## config.mk

```make
export PLATFORM = asap7
export DESIGN_NAME = lfsr_share_ctrl
export DESIGN_NICKNAME = d
export VERILOG_FILES = /design/src/rtl/lfsr_share_pkg.sv /design/src/rtl/lfsr_share_ctrl_rr_arbiter.sv /design/src/rtl/lfsr_share_ctrl.sv
export SDC_FILE = /design/constraint.sdc
export NUM_CORES = 1
export LEC_CHECK = 0
export BUFFER_PORTS_ARGS = -buffer_cell BUFx2_ASAP7_75t_R
export CORE_ASPECT_RATIO = 1.25
export CORE_MARGIN = 1
export CORE_UTILIZATION = 53
export CORNER = TC
export CTS_CLUSTER_DIAMETER = 50
export CTS_CLUSTER_SIZE = 30
export DETAILED_ROUTE_END_ITERATION = 7
export PLACE_DENSITY_LB_ADDON = 0.08
export SLEW_MARGIN = 10
export SYNTH_ARGS = -nofsm -noshare
export SYNTH_HDL_FRONTEND = slang
export SYNTH_SLANG_ARGS = --single-unit
```

## constraint.sdc

```tcl
# times in ps, capacitances in fF
create_clock -name clk -period 560 [get_ports clk]
set_input_delay 56 -clock clk [delete_from_list [all_inputs] [get_ports clk]]
set_output_delay 56 -clock clk [all_outputs]
set_load 0.5 [all_outputs]
```

## src/rtl/lfsr_share_pkg.sv

```systemverilog
// Shared definitions for the LFSR sharing controller.
// Contents: FSM state type, LFSR/output widths, default seed and the
// LFSR next-state function used by lfsr_share_ctrl.
package lfsr_share_pkg;

  localparam int unsigned LFSR_W = 5;
  localparam int unsigned OUT_W  = 4;

  localparam logic [LFSR_W-1:0] DEFAULT_SEED = 5'h1f;

  typedef enum logic [1:0] {
    StIdle,
    StGrant,
    StGap,
    StReload
  } state_e;

  // One LFSR step; every bit is a direct XOR of current-state bits.
  function automatic logic [LFSR_W-1:0] lfsr_next(input logic [LFSR_W-1:0] a);
    logic [LFSR_W-1:0] b;
    b[4]   = a[0];
    b[3:2] = a[4:3] ^ a[1:0];
    b[1:0] = a[2:1] ^ a[4:3] ^ a[1:0];
    return b;
  endfunction

endpackage

```

## src/rtl/lfsr_share_ctrl_rr_arbiter.sv

```systemverilog
// Round-robin arbiter: picks the first asserted request at or after rr_ptr,
// ascending with wrap-around.
// Ports:
//   req        - request vector
//   rr_ptr     - index where the search starts
//   winner_oh  - one-hot winner (all zero when req is zero)
//   winner_idx - index of the winner (0 when req is zero)
module lfsr_share_ctrl_rr_arbiter #(
  parameter int unsigned NREQ  = 4,
  parameter int unsigned PTR_W = 2
) (
  input  logic [NREQ-1:0]  req,
  input  logic [PTR_W-1:0] rr_ptr,
  output logic [NREQ-1:0]  winner_oh,
  output logic [PTR_W-1:0] winner_idx
);

  logic        found;
  int unsigned cand;

  always_comb begin
    winner_oh  = '0;
    winner_idx = '0;
    found      = 1'b0;
    cand       = 0;
    for (int unsigned i = 0; i < NREQ; i++) begin
      cand = (32'(rr_ptr) + i) % NREQ;
      if (!found && req[cand]) begin
        found           = 1'b1;
        winner_oh[cand] = 1'b1;
        winner_idx      = PTR_W'(cand);
      end
    end
  end

endmodule

```

## src/rtl/lfsr_share_ctrl.sv

```systemverilog
// Shares one 5-bit LFSR between NREQ requesters with round-robin arbitration.
// The LFSR advances exactly once per granted word; seeds can be reloaded at
// run time and a zero seed is replaced by SEED to avoid lock-up.
// Optional feature macro: LFSR_STEP_CNT_EN (saturating LFSR step counter).
// Ports:
//   clk, rst_n - clock, asynchronous active-low reset
//   req        - per-requester request level, held until its grant
//   gnt        - registered one-hot grant pulse (1 cycle)
//   rdata      - random word for the granted requester, held when rvalid=0
//   rvalid     - qualifies rdata, coincident with gnt
//   seed_load  - 1-cycle seed reload request
//   seed_val   - seed captured on seed_load
//   busy       - FSM not idle or reload pending
//   step_cnt   - LFSR step count (0 when the feature is disabled)
module lfsr_share_ctrl
  import lfsr_share_pkg::*;
#(
  parameter int unsigned       NREQ = 4,
  parameter logic [LFSR_W-1:0] SEED = DEFAULT_SEED
) (
  input  logic              clk,
  input  logic              rst_n,
  input  logic [NREQ-1:0]   req,
  output logic [NREQ-1:0]   gnt,
  output logic [OUT_W-1:0]  rdata,
  output logic              rvalid,
  input  logic              seed_load,
  input  logic [LFSR_W-1:0] seed_val,
  output logic              busy,
  output logic [15:0]       step_cnt
);

  localparam int unsigned PtrW = $clog2(NREQ);

  state_e              state_q, state_d;
  logic [LFSR_W-1:0]   lfsr_q, lfsr_d;
  logic [LFSR_W-1:0]   seed_q, seed_d;
  logic                pend_q, pend_d;
  logic [PtrW-1:0]     rr_ptr_q, rr_ptr_d;
  logic [NREQ-1:0]     gnt_q, gnt_d;
  logic [OUT_W-1:0]    rdata_q, rdata_d;
  logic                rvalid_q, rvalid_d;
  logic [NREQ-1:0]     win_oh;
  logic [PtrW-1:0]     win_idx;

  lfsr_share_ctrl_rr_arbiter #(
    .NREQ  (NREQ),
    .PTR_W (PtrW)
  ) u_arb (
    .req        (req),
    .rr_ptr     (rr_ptr_q),
    .winner_oh  (win_oh),
    .winner_idx (win_idx)
  );

  always_comb begin
    state_d  = state_q;
    lfsr_d   = lfsr_q;
    rr_ptr_d = rr_ptr_q;
    pend_d   = pend_q | seed_load;
    seed_d   = seed_load ? seed_val : seed_q;
    gnt_d    = '0;
    rvalid_d = 1'b0;
    rdata_d  = rdata_q;
    unique case (state_q)
      StIdle: begin
        // A same-cycle seed_load counts as pending so the reload wins over req.
        if (pend_q || seed_load) begin
          state_d = StReload;
        end else if (|req) begin
          state_d  = StGrant;
          gnt_d    = win_oh;
          rdata_d  = lfsr_q[LFSR_W-1:1];
          rvalid_d = 1'b1;
          lfsr_d   = lfsr_next(lfsr_q);
          rr_ptr_d = (32'(win_idx) == NREQ - 1) ? '0 : win_idx + 1'b1;
        end
      end
      StGrant: state_d = StGap;
      StGap:   state_d = StIdle;
      StReload: begin
        lfsr_d  = (seed_q == '0) ? SEED : seed_q;
        pend_d  = seed_load;
        state_d = StIdle;
      end
      default: state_d = StIdle;
    endcase
  end

  always_ff @(posedge clk or negedge rst_n) begin
    if (!rst_n) begin
      state_q  <= StIdle;
      lfsr_q   <= SEED;
      seed_q   <= '0;
      pend_q   <= 1'b0;
      rr_ptr_q <= '0;
      gnt_q    <= '0;
      rdata_q  <= '0;
      rvalid_q <= 1'b0;
    end else begin
      state_q  <= state_d;
      lfsr_q   <= lfsr_d;
      seed_q   <= seed_d;
      pend_q   <= pend_d;
      rr_ptr_q <= rr_ptr_d;
      gnt_q    <= gnt_d;
      rdata_q  <= rdata_d;
      rvalid_q <= rvalid_d;
    end
  end

  assign gnt    = gnt_q;
  assign rdata  = rdata_q;
  assign rvalid = rvalid_q;
  assign busy   = (state_q != StIdle) | pend_q;

`ifdef LFSR_STEP_CNT_EN
  logic [15:0] cnt_q, cnt_d;

  always_comb begin
    cnt_d = cnt_q;
    if (state_q == StReload) begin
      cnt_d = '0;
    end else if (state_q == StIdle && state_d == StGrant && cnt_q != 16'hffff) begin
      cnt_d = cnt_q + 16'd1;
    end
  end

  always_ff @(posedge clk or negedge rst_n) begin
    if (!rst_n) begin
      cnt_q <= '0;
    end else begin
      cnt_q <= cnt_d;
    end
  end

  assign step_cnt = cnt_q;
`else
  assign step_cnt = '0;
`endif

endmodule
```

Yosys cells after proc, flatten, opt, wreduce, memory -nomap -nowiden
Cells that the tools add are included.
Widths: inputs -> output; s select.
{"block": "classes", "addsub": 4, "shifts": 0, "n_div": 0, "bitwise": 9, "reduce_logical": 19, "eq_ne": 7, "muxes": 42, "mul": 0, "order_cmp": 8}
{"op": "$mux 4", "count": 7}
{"op": "$mux 1", "count": 15}
{"op": "$mux 5", "count": 3}
{"op": "$mux 2", "count": 7}
{"op": "$lt 2x3->1 const B", "count": 4}
{"op": "$or 4x4->4", "count": 3}
{"op": "$pmux 5 s2", "count": 1}
{"op": "$bmux 1 s2", "count": 4}
{"op": "$demux 1 s2", "count": 4}
{"op": "$ge 2x1->1 const B", "count": 4}
{"op": "$logic_and 1x1->1", "count": 7}
{"op": "$eq 2x2->1 const B", "count": 3}
{"op": "$pmux 2 s3", "count": 1}
{"op": "$reduce_and 3->1", "count": 2}
{"op": "$xor 2x2->2", "count": 3}
{"op": "$logic_not 5->1", "count": 1}
{"op": "$add 2x1->2 const B", "count": 2}
{"op": "$add 2x2->2 const B", "count": 2}
{"op": "$ne 2x2->1 const B", "count": 2}
{"op": "$reduce_bool 2->1", "count": 2}
{"op": "$reduce_or 4->1", "count": 1}
{"op": "$logic_not 1->1", "count": 3}
{"op": "$ne 3x3->1 const B", "count": 1}
{"op": "$eq 2x1->1 const B", "count": 1}
{"op": "5 further kinds", "count": 6}
{"block": "word_totals", "rom_bits": 0, "register_bits": 24, "ram_bits": 0, "mem_count": 0, "wordCells": 97, "output_inout_bits": 26, "input_bits": 12, "latch_bits": 0}

Logic depth before layout (Yosys ltp)
Gate-level depths: netlist of the first run.
{"block": "depth", "depth_word": 15, "mapped_depth": 8, "mapped_depth_nobuf": 6}

Modules after synthesis
Synthesis of the first run repeated with hierarchy kept, for this count alone.
{"block": "hier_totals", "hier_cells": 154, "hier_area_um2": 21.199}
{"module": "lfsr_share_ctrl", "seq_area_each_um2": 9.098, "area_each_um2": 17.744, "cells_per_inst": 122, "n_inst": 1}
{"module": "lfsr_share_ctrl_rr_arbiter", "seq_area_each_um2": 0.000, "area_each_um2": 3.455, "cells_per_inst": 32, "n_inst": 1}

Worst setup path before layout of the first run
OpenSTA, ideal clock, no wires.
{"block": "synth_timing", "path_type": "input to register", "start": "input port req[3]", "end": "register rr_ptr_q[0]", "path_buffers": 2, "path_slack_ps": 303.0, "t_arrival_ps": 229.3, "required_ps": 532.3, "setup_time_ps": 27.7, "path_stages": 8, "path_cell_list": "BUFx6f OR4x1 INVx1 OR4x2 INVx4 BUFx12f OA211x2 OAI22x1"}
{"block": "synth_between", "elab_chain_cells": 14}
{"item": "start, declared", "line_no": "lfsr_share_ctrl.sv:23", "source": "input logic [NREQ-1:0] req,"}
{"item": "$bmux 1 s2", "line_no": "lfsr_share_ctrl_rr_arbiter.sv:28", "source": "if (!found && req[cand]) begin"}
{"item": "$mux 1 (not written as such)", "line_no": "lfsr_share_ctrl_rr_arbiter.sv:28"}
{"item": "$mux 1", "line_no": "lfsr_share_ctrl_rr_arbiter.sv:28"}
{"item": "$logic_not 1->1", "line_no": "lfsr_share_ctrl_rr_arbiter.sv:28"}
{"item": "$logic_and 1x1->1", "line_no": "lfsr_share_ctrl_rr_arbiter.sv:28"}
{"item": "$mux 1", "line_no": "lfsr_share_ctrl_rr_arbiter.sv:28"}
{"item": "$logic_not 1->1", "line_no": "lfsr_share_ctrl_rr_arbiter.sv:28"}
{"item": "$logic_and 1x1->1", "line_no": "lfsr_share_ctrl_rr_arbiter.sv:28"}
{"item": "$mux 1", "line_no": "lfsr_share_ctrl_rr_arbiter.sv:28"}
{"item": "$logic_not 1->1", "line_no": "lfsr_share_ctrl_rr_arbiter.sv:28"}
{"item": "$logic_and 1x1->1", "line_no": "lfsr_share_ctrl_rr_arbiter.sv:28"}
{"item": "$mux 2", "line_no": "lfsr_share_ctrl_rr_arbiter.sv:28"}
{"item": "$add 2x1->2 or $eq 2x2->1 (tied branches)", "line_no": "lfsr_share_ctrl.sv:76", "source": "rr_ptr_d = (32'(win_idx) == NREQ - 1) ? '0 : win_idx + 1'b1;"}
{"item": "$mux 2", "line_no": "lfsr_share_ctrl.sv:76"}
{"item": "end signal, assigned", "line_no": "lfsr_share_ctrl.sv:105", "source": "rr_ptr_q <= rr_ptr_d;"}
{"item": "end, declared", "line_no": "lfsr_share_ctrl.sv:39", "source": "logic [PtrW-1:0] rr_ptr_q, rr_ptr_d;"}
Parallel ways exist; a longest one is shown, timed or not. The select of a mux whose other input is x is not followed.
A chain may end at the register's enable or synchronous reset.

Worst setup path in the final report of the first run
{"block": "layout_timing", "start": "register state_q[0]", "end": "register rr_ptr_q[1]"}
{"block": "layout_between", "elab_chain_cells": 2}
{"item": "start, declared", "line_no": "lfsr_share_ctrl.sv:35", "source": "state_e state_q, state_d;"}
{"item": "start signal, assigned", "line_no": "lfsr_share_ctrl.sv:92", "source": "state_q <= StIdle;"}
{"item": "start signal, assigned", "line_no": "lfsr_share_ctrl.sv:101", "source": "state_q <= state_d;"}
{"item": "$logic_not 2->1", "line_no": "lfsr_share_ctrl.sv:65", "source": "unique case (state_q)"}
{"item": "$reduce_and 3->1 (no line)"}
No other way between the ends.

==> results of run 1 <==
[report_power, final]
part / total [mW] / switching (mW) / internal [mW]
logic: 0.0907 / 0.0386 / 0.0522
registers: 0.0849 / 0.0173 / 0.0677
clock network: 0.0223 / 0.0159 / 0.00634
[worst max-delay path by stage]
stage                    start           to  cells past startpoint
floorplan               req[3]  rr_ptr_q[0]                      8
global placement        req[1]  rr_ptr_q[0]                      7
detailed placement      req[3]  rr_ptr_q[1]                      7
CTS                 state_q[0]  rr_ptr_q[1]                      5
global route        state_q[0]  rr_ptr_q[1]                      5
finish              state_q[0]  rr_ptr_q[1]                      5
[metrics by stage]
| stage | instance area, sq um | power (mW) |
|---|---|---|
| finish | 23.6 | 0.198 |
| floorplan | 22.3 | 0.167 |
| global route | 23.6 | 0.206 |
| detailed placement | 23.3 | 0.178 |
| global placement | 23.3 | 0.176 |
| CTS | 23.6 | 0.199 |
[cell type report]
cell class,instances,area [sq um],share of cell area
multi-input combinational,80,8.31,0.352
sequential,24,9.10,0.385
timing repair buffer,21,1.53,0.0648
tap,50,1.46,0.0617
inverter,26,1.18,0.0500
tie,40,1.75,0.0741
clock inverter,1,0.0729,0.00309
clock buffer,3,0.219,0.00926
[registers in the layout (all words and copies together) (netlist names)]
name      count
gnt           4
lfsr_q        5
pend_q        1
rdata         4
rr_ptr_q      2
rvalid        1
seed_q        5
state_q       2
[routing by layer]
layer  track usage  up-vias  wire [microns]
M7               0        -               0
M6               0        0               0
M4          0.0218       27              28
M5          0.0256        0              25
M2           0.115      698             102
M1               -      523               -
M3           0.142       78             181
[cells in the mapped netlist]
library cell,instances,share of area
AOI22x1,1,0.0071
OA22x2,1,0.0071
OA21x2,14,0.069
AND2x2,5,0.021
DFFASRHQNx1,24,0.44
INVx1,25,0.053
OA211x2,3,0.017
AO22x2,1,0.0071
XOR2x2,2,0.016
OR4x1,2,0.0099
AOI21x1,1,0.0057
AND4x1,1,0.0050
BUFx2,19,0.067
OA31x2,1,0.011
BUFx6f,2,0.014
AND4x2,1,0.0057
AND3x1,4,0.017
NOR2x1,6,0.025
OR2x2,3,0.013
XNOR2x2,2,0.016
OAI22x1,1,0.0071
OR4x2,1,0.0057
TIEHIx1,1,0.0021
TIELOx1,1,0.0021
OR3x1,2,0.0085
BUFx12f,1,0.013
INVx4,1,0.0042
AO21x1,12,0.051
AO32x1,3,0.017
AO31x2,1,0.011
NAND2x1,12,0.051
[placed cells by master (no fill, tap or decap), drive strengths merged]
cell type,n
AND2,5
AND3,4
AND4,2
AO21,12
AO22,1
AO31,1
AO32,3
AOI21,1
AOI22,1
BUF,24
DFFASRHQN,24
INV,27
NAND2,12
NOR2,6
OA21,14
OA211,3
OA22,1
OA31,1
OAI22,1
OR2,3
OR3,2
OR4,3
TIEHI,24
TIELO,16
XNOR2,2
XOR2,2
[worst max-delay path, delay by kind of cell (launching register included)]
kind	cells	cell delay, ps
simple gates	3	105
flops	1	81
buf+inv	1	31
compound gates	1	27
[cells by family after synthesis]
kind of cell | Yosys count | share of synthesized area
buf+inv | 48 | 0.151
compound gates | 39 | 0.210
simple gates | 37 | 0.162
flops | 24 | 0.441
xor+xnor | 4 | 0.0311
other cells | 2 | 0.00424
==> metrics.txt, run 1 <==
GRT overflow 0; vias in the first global route 1,345; final setup fails 0; number of max-cap violations 0; PD cells 8380 nW/um^2; DR iter-0 viols 31; Startpoint Class flop; diode count 0; Fin Hold WS 12.2 ps; H-tree depth 1; Core ar. 37.2 sq um; clock latency on the worst-skew pair between 50 and 60 ps; synth warn 1; I/O pin count 38; total track usage 0.0630; Filler cells 214; Synth cell types 31; post-detail-place hpwl between 200 and 300 microns; post-synthesis sequential area ratio 0.441; Netlist Area Pre-Place 20.6 sq um; reg-to-reg startpoint state_q[0]; Fmax ~3.9 GHz; CTS Root Cell BUFx2; WS Path Type reg -> reg; Max stage delay cell, worst path DFFASRHQNx1; Worst Path Required 597 ps; pre-CTS setup slack 281 ps; Layout Nets around 210; Post-CTS Setup Repair Bufs 0; r2r setup slk between 300 and 400 ps; worst-case reg-to-reg path depth 5; non-filler cells in the finished layout 245; Vias/cell 5.41; Avg WL per Cell 1.38 microns; # placed instances 241; Clock Skew 6.54 ps; Final Cycle Share 0.462; Post-CTS Hold Buffers 0; Pins Over Slew Limit 0; slew at the pin with the worst max-slew slack 113 ps; Worst R2R End rr_ptr_q[1]; FP Rows 25; Pre-antenna DRT Iters 2; status finished, final reports clean; crit path capture type flop; WL final 338 microns; Post-DRT Antenna Nets 0; worst hold path type in -> async; Die Area 68.0 sq um; Post-Syn Instances 154; Setup WS post-layout 302 ps; critical path peak fanout 23; ratio of cells with drive above 1 in the final layout 0.313; post-cts sizing count 0; Die W 7.58 microns; Starting Density 0.555; TritonCTS Buffers 3; vias 1,326; synthesized area per cell approximately 0.13 sq um; IR drop worst, VDD between 4000 and 5000 uV; unrepaired setup endpoints after global routing false; Worst path max stage delay 81 ps; Clock Pin Slew Worst Setup and Hold Paths between 40 and 50 ps; endpoints failing hold 0; Final Core Density 0.635; crit-path cells NAND2x1 > OR4x2 > INVx4 > OR2x2 > OA31x2; TritonCTS clock tree built; largest net degree at the start of global routing 25; Yosys reg bits 24; Data arrival, critical path just under 300 ps; Lkg Pwr 14.3 nW; GPL Wtd Cong 0.512; Sink Count 24; Die Height 8.97 microns; CTS max path bufs 2; count of input and output buffers 21; first-pass GRT wire length 566 microns; DRC violations left 0; setup TNS 0 ps; fin crit period 258 ps; Area Growth Syn to Fin 14.6%; worst rel slew slack 0.647
Power figures use the tool's default switching activity.
==> inputs of run 2 (changes only) <==
==> constraint.sdc (replaced) <==
# times in ps, capacitances in fF
create_clock -name clk -period 260 [get_ports clk]
set_input_delay 26 -clock clk [delete_from_list [all_inputs] [get_ports clk]]
set_output_delay 26 -clock clk [all_outputs]
set_load 0.5 [all_outputs]
==> metrics.txt, run 2 (same netlist as run 1, synthesis figures left out) <==
commonest non-fill, non-tap cell in the layout BUFx2; crit path capture type flop; worst-case reg-to-reg path depth 5 (unchanged); slew at the pin with the worst max-slew slack 106 ps (-6.65 ps); Post-DRT Antenna Nets 0 (unchanged); critical path peak fanout 16 (-30%); GPL Wtd Cong 0.507 (-0.88%); total track usage 0.0631 (+0.0000734); first-pass GRT wire length 563 microns (-0.53%); IR drop worst, VDD 7310 uV (+73%); setup TNS 0 ps (unchanged); CTS max path bufs 2 (unchanged); Pre-antenna DRT Iters 3 (+1); Worst Path Required 297 ps (-300 ps); Final Cycle Share 0.942 (+0.481); DRC violations left 0 (unchanged); vias in the first global route 1,331 (-1.0%); Post-Layout Inst Area 24.7 sq um (+4.4%); Die W 7.58 microns (unchanged); number of max-cap violations 0 (unchanged); Lkg Pwr 15.5 nW (+8.3%); vias 1,418 (+6.9%); Post-CTS Hold Buffers 6 (+6); Clock Skew 2.52 ps (-4.02 ps); DP Area 23.9 sq um (+2.3%); fin crit period 245 ps (-13.4 ps); WL final 346 microns (+2.4%); WS Path Type reg -> reg; worst hold path type in -> reg; M2 wire length 111 microns (+8.8%); DR WL M3 187 microns (+3.3%); status finished, final reports clean; ratio of cells with drive above 1 in the final layout 0.356 (+0.0429); post-detail-place hpwl 273 microns (+1.7%); Die Area 68.0 sq um (unchanged); Worst Hold Path Cells 3; TritonCTS Buffers 3 (unchanged); TritonCTS clock tree built; worst rel slew slack 0.668 (+0.0208); FP Rows 25 (unchanged); Pins Over Slew Limit 0 (unchanged); post-cts sizing count 0 (unchanged); CTS Root Cell BUFx2; Die Height 8.97 microns (unchanged); Clock Pin Slew Worst Setup and Hold Paths 45 ps (about the same); unrepaired setup endpoints after global routing false; largest net degree at the start of global routing 24 (-4.0%); diode count 0 (unchanged); endpoints failing hold 0 (unchanged); highest-count cells in the layout ignoring fill and taps BUFx2 (31), INVx1 (25), DFFASRHQNx1 (24), TIEHIx1 (24), TIELOx1 (16); Sink Count 24 (unchanged); Layout Nets 221 (+6.3%); DR iter-0 viols 16 (-48%); Starting Density 0.555 (unchanged); Startpoint Class flop; Avg WL per Cell 1.34 microns (-2.8%); routed length on M4 27 microns (-3.6%); H-tree depth 1 (unchanged); Max stage delay cell, worst path DFFASRHQNx1; clock latency on the worst-skew pair 48 ps (-3 ps); I/O pin count 38 (unchanged); Worst path max stage delay 73 ps (-8 ps); GRT overflow 0 (unchanged); non-filler cells in the finished layout 258 (+5.3%); PD cells 17,900 nW/um^2 (+110%); Data arrival, critical path 282 ps (-13 ps); crit-path cells NAND2x1 > OR4x2 > INVx4 > BUFx3 > OA21x2; Area Growth Syn to Fin 19.6%; Core ar. 37.2 sq um (unchanged); Regs by FF count lfsr_q x5, seed_q x5; Fmax 4.08 GHz (+5.5%); Post-CTS Setup Repair Bufs 0 (unchanged); Vias/cell 5.50 (+1.5%); Power Total 0.441 mW (+120%); final setup fails 0 (unchanged); count of input and output buffers 21 (unchanged); # placed instances 247 (+2.5%)
[run 2: cell types whose count changed in the layout (fill, tap and decap cells not counted), sizes merged]
cell / delta
BUF: +13
[run 2: final cells by class]
class                      count  area [sq um]
clock buffer                   3         0.219
clock inverter                 1        0.0729
fill                         212          12.5
inverter                      26          1.18
multi-input combinational     80          8.31
sequential                    24          9.10
tap                           50          1.46
tie                           40          1.75
timing repair buffer          34          2.57
[run 2: worst paths after layout]
| kind | start | slack, ps | end |
|---|---|---|---|
| min in group asynchronous | rst_n | 14 | seed_q[4] |
| min reg2reg | lfsr_q[2] | 67 | rdata[1] |
| min | seed_val[1] | 1 | seed_q[1] |
| max reg2reg | pend_q | 15 | rdata[0] |
| max | pend_q | 15 | rdata[0] |
| max in group asynchronous | rst_n | 180 | rdata[3] |
[run 2: critical path: cells and delay by family (launching register included)]
family	cells	cell delay, ps
buffers and inverters	2	58
AO/OA/AOI/OAI	1	25
AND/OR/NAND/NOR	2	75
flip-flops	1	73
[run 2: power by group]
group | internal [mW] | switching, mW
clock network | 0.0137 | 0.0341
logic | 0.123 | 0.0955
registers | 0.146 | 0.0290
[run 2: layer usage]
metal / global-route usage / share of wire / vias to the layer above
M1: - / - / 549
M2: 0.123 / 0.32 / 753
M3: 0.138 / 0.54 / 88
M4: 0.0194 / 0.078 / 28
M5: 0.0244 / 0.055 / 0
M6: 0 / 0 / 0
M7: 0 / 0 / -
[run 2: stage by stage]
| stage | hold slack [ps] | utilization | setup WS [ps] |
|---|---|---|---|
| 4_1_cts | 1.72 | 0.661 | 14.7 |
| 3_3_place_gp | 46.8 | 0.642 | 20.7 |
| 5_1_grt | 0.230 | 0.663 | 7.28 |
| 6_report | 1.08 | 0.663 | 15.0 |
| 3_5_place_dp | 47.0 | 0.642 | 14.4 |
| 2_1_floorplan | -0.668 | - | 21.6 |
==> inputs of run 3 (changes only) <==
--- a/config.mk
+++ b/config.mk
@@ -8,7 +8,7 @@
 export BUFFER_PORTS_ARGS = -buffer_cell BUFx2_ASAP7_75t_R
 export CORE_ASPECT_RATIO = 1.25
 export CORE_MARGIN = 1
-export CORE_UTILIZATION = 53
+export CORE_UTILIZATION = 25
 export CORNER = TC
 export CTS_CLUSTER_DIAMETER = 50
 export CTS_CLUSTER_SIZE = 30
==> metrics.txt, run 3 (same netlist as run 1, synthesis figures left out) <==
Die Area 123 sq um (+81%); largest net degree at the start of global routing 24 (unchanged); Worst path max stage delay 74 ps (about the same); WL final 382 microns (+10%); DRC violations left 0 (unchanged); clock power share 0.111 (+0.003); Startpoint Class flop; Clock Skew 5.11 ps (+2.59 ps); crit path capture type flop; Max stage delay cell, worst path DFFASRHQNx1; PD cells 17,300 nW/um^2 (-3.3%); worst hold path type in -> reg; Lkg Pwr 15.6 nW (+0.75%); NetSw 0.159 mW (+0.57%); H-tree depth 1 (unchanged); Core ar. 80.4 sq um (+120%); Sink Count 24 (unchanged); Data arrival, critical path 288 ps (+6 ps); fin crit period 252 ps (+6.77 ps); post-detail-place hpwl 293 microns (+7.6%); Avg WL per Cell 1.34 microns (about the same); sequential fraction of design power 0.392 (-0.004); Final Core Density 0.318 (-0.345); unrepaired setup endpoints after global routing false; commonest non-fill, non-tap cell in the layout BUFx2; WS Path Type reg -> reg; final setup fails 0 (unchanged); worst rel slew slack 0.661 (-0.00633); Starting Density 0.256 (-0.298); Fmax 3.97 GHz (-2.7%); # placed instances 271 (+9.7%); Clock Pin Slew Worst Setup and Hold Paths 44 ps (about the same); clock latency on the worst-skew pair 51 ps (+3 ps); Layout Nets 224 (+1.4%); Setup WS post-layout 8.19 ps (-6.77 ps); ratio of cells with drive above 1 in the final layout 0.365 (+0.00916); GRT overflow 0 (unchanged); post-cts sizing count 0 (unchanged); M2 wire length 146 microns (+32%); pre-CTS setup slack 10.9 ps (-3.48 ps); CTS Root Cell BUFx2; Post-DRT Antenna Nets 0 (unchanged); non-filler cells in the finished layout 285 (+10%); CTS max path bufs 2 (unchanged); total track usage 0.0396 (-0.0235); status finished, final reports clean; P_int 0.283 mW (+0.11%); DP Area 24.6 sq um (+2.9%); DR iter-0 viols 21 (+5); critical path peak fanout 23 (+7); TritonCTS Buffers 3 (unchanged); IR drop worst, VDD 3070 uV (-58%); routed length on M4 37 microns (+37%); GPL Wtd Cong 0.517 (+2.0%); first-pass GRT wire length 624 microns (+11%); Largest delay share family, worst path simple AND/OR/NAND/NOR gates; diode count 0 (unchanged); Final Cycle Share 0.968 (+0.0260); TritonCTS clock tree built; DR WL M3 181 microns (-3.2%); Worst Path Required 296 ps (about the same); Vias/cell 4.81 (-12%); crit-path cells NAND2x1 > OR4x2 > INVx4 > OA21x2 > AO22x2; WP buf/inv 1 (-1); count of input and output buffers 21 (unchanged); Die W 10.1 microns (+34%); Die Height 12.2 microns (+35%); Pre-antenna DRT Iters 3 (unchanged); Pins Over Slew Limit 0 (unchanged); slew at the pin with the worst max-slew slack 108 ps (+2.02 ps); max layer used M5; highest-count cells in the layout ignoring fill and taps BUFx2 (34), INVx1 (25), DFFASRHQNx1 (24), TIEHIx1 (24), TIELOx1 (16); vias in the first global route 1,385 (+4.1%); I/O pin count 38 (unchanged); number of max-cap violations 0 (unchanged); Switching Share 0.361 (+0.00104); vias 1,372 (-3.2%); endpoints failing hold 0 (unchanged); Area Growth Syn to Fin 24.0%; FP Rows 37 (+48%); setup TNS 0 ps (unchanged); Post-Layout Inst Area 25.6 sq um (+3.7%); Regs by FF count lfsr_q x5, seed_q x5; Comb pwr share 0.497 (about the same)
## run 3: path summary, 6_finish.rpt
check	start	endpoint	slack, ps	cells after the start
worst max-delay path	pend_q	lfsr_q[1]	8	5
worst min-delay path	seed_load	rr_ptr_q[0]	3	3
worst max register to register	pend_q	lfsr_q[1]	8	5
worst min register to register	lfsr_q[2]	rdata[1]	64	2
max in group asynchronous	rst_n	state_q[1]	181	4
min in group asynchronous	rst_n	seed_q[2]	13	3
## run 3: cell type report
type	count	area, sq um
Fill cell	396	54.8
Sequential cell	24	9.10
Multi-Input combinational cell	80	8.31
Timing Repair Buffer	37	2.78
Tap cell	74	2.16
Tie cell	40	1.75
Inverter	26	1.18
Clock buffer	3	0.219
Clock inverter	1	0.0729
## run 3: tightest hold or removal path, stage by stage
cell and delay, ps:
BUFx2 15, OR4x2 24, OAI22x1 11
## run 3: stage by stage
step           total power [mW]  hold WS [ps]
3_5_place_dp              0.395          48.9
3_3_place_gp              0.396          47.8
5_1_grt                   0.463         0.720
6_report                  0.442          2.68
4_1_cts                   0.445         0.151
2_1_floorplan             0.359        -0.668
## run 3: power groups by stage
stage	clock (mW)	sequential (mW)	combinational, mW
floorplan	0	0.178	0.182
finish	0.0489	0.174	0.220
global route	0.0537	0.176	0.233
detailed placement	0	0.178	0.218
global placement	0	0.178	0.218
CTS	0.0506	0.174	0.220
## run 3: repair_timing
item / in CTS / in global routing
hold endpoints to repair: 23 / 3
hold buffers: 7 / 3
setup buffers: 0 / 0
## run 3: per-layer routing
metal / global-route usage / vias up
M1: - / 555
M2: 0.0836 / 734
M3: 0.0764 / 66
M4: 0.0179 / 17
M5: 0.0169 / 0
M6: 0 / 0
M7: 0 / -
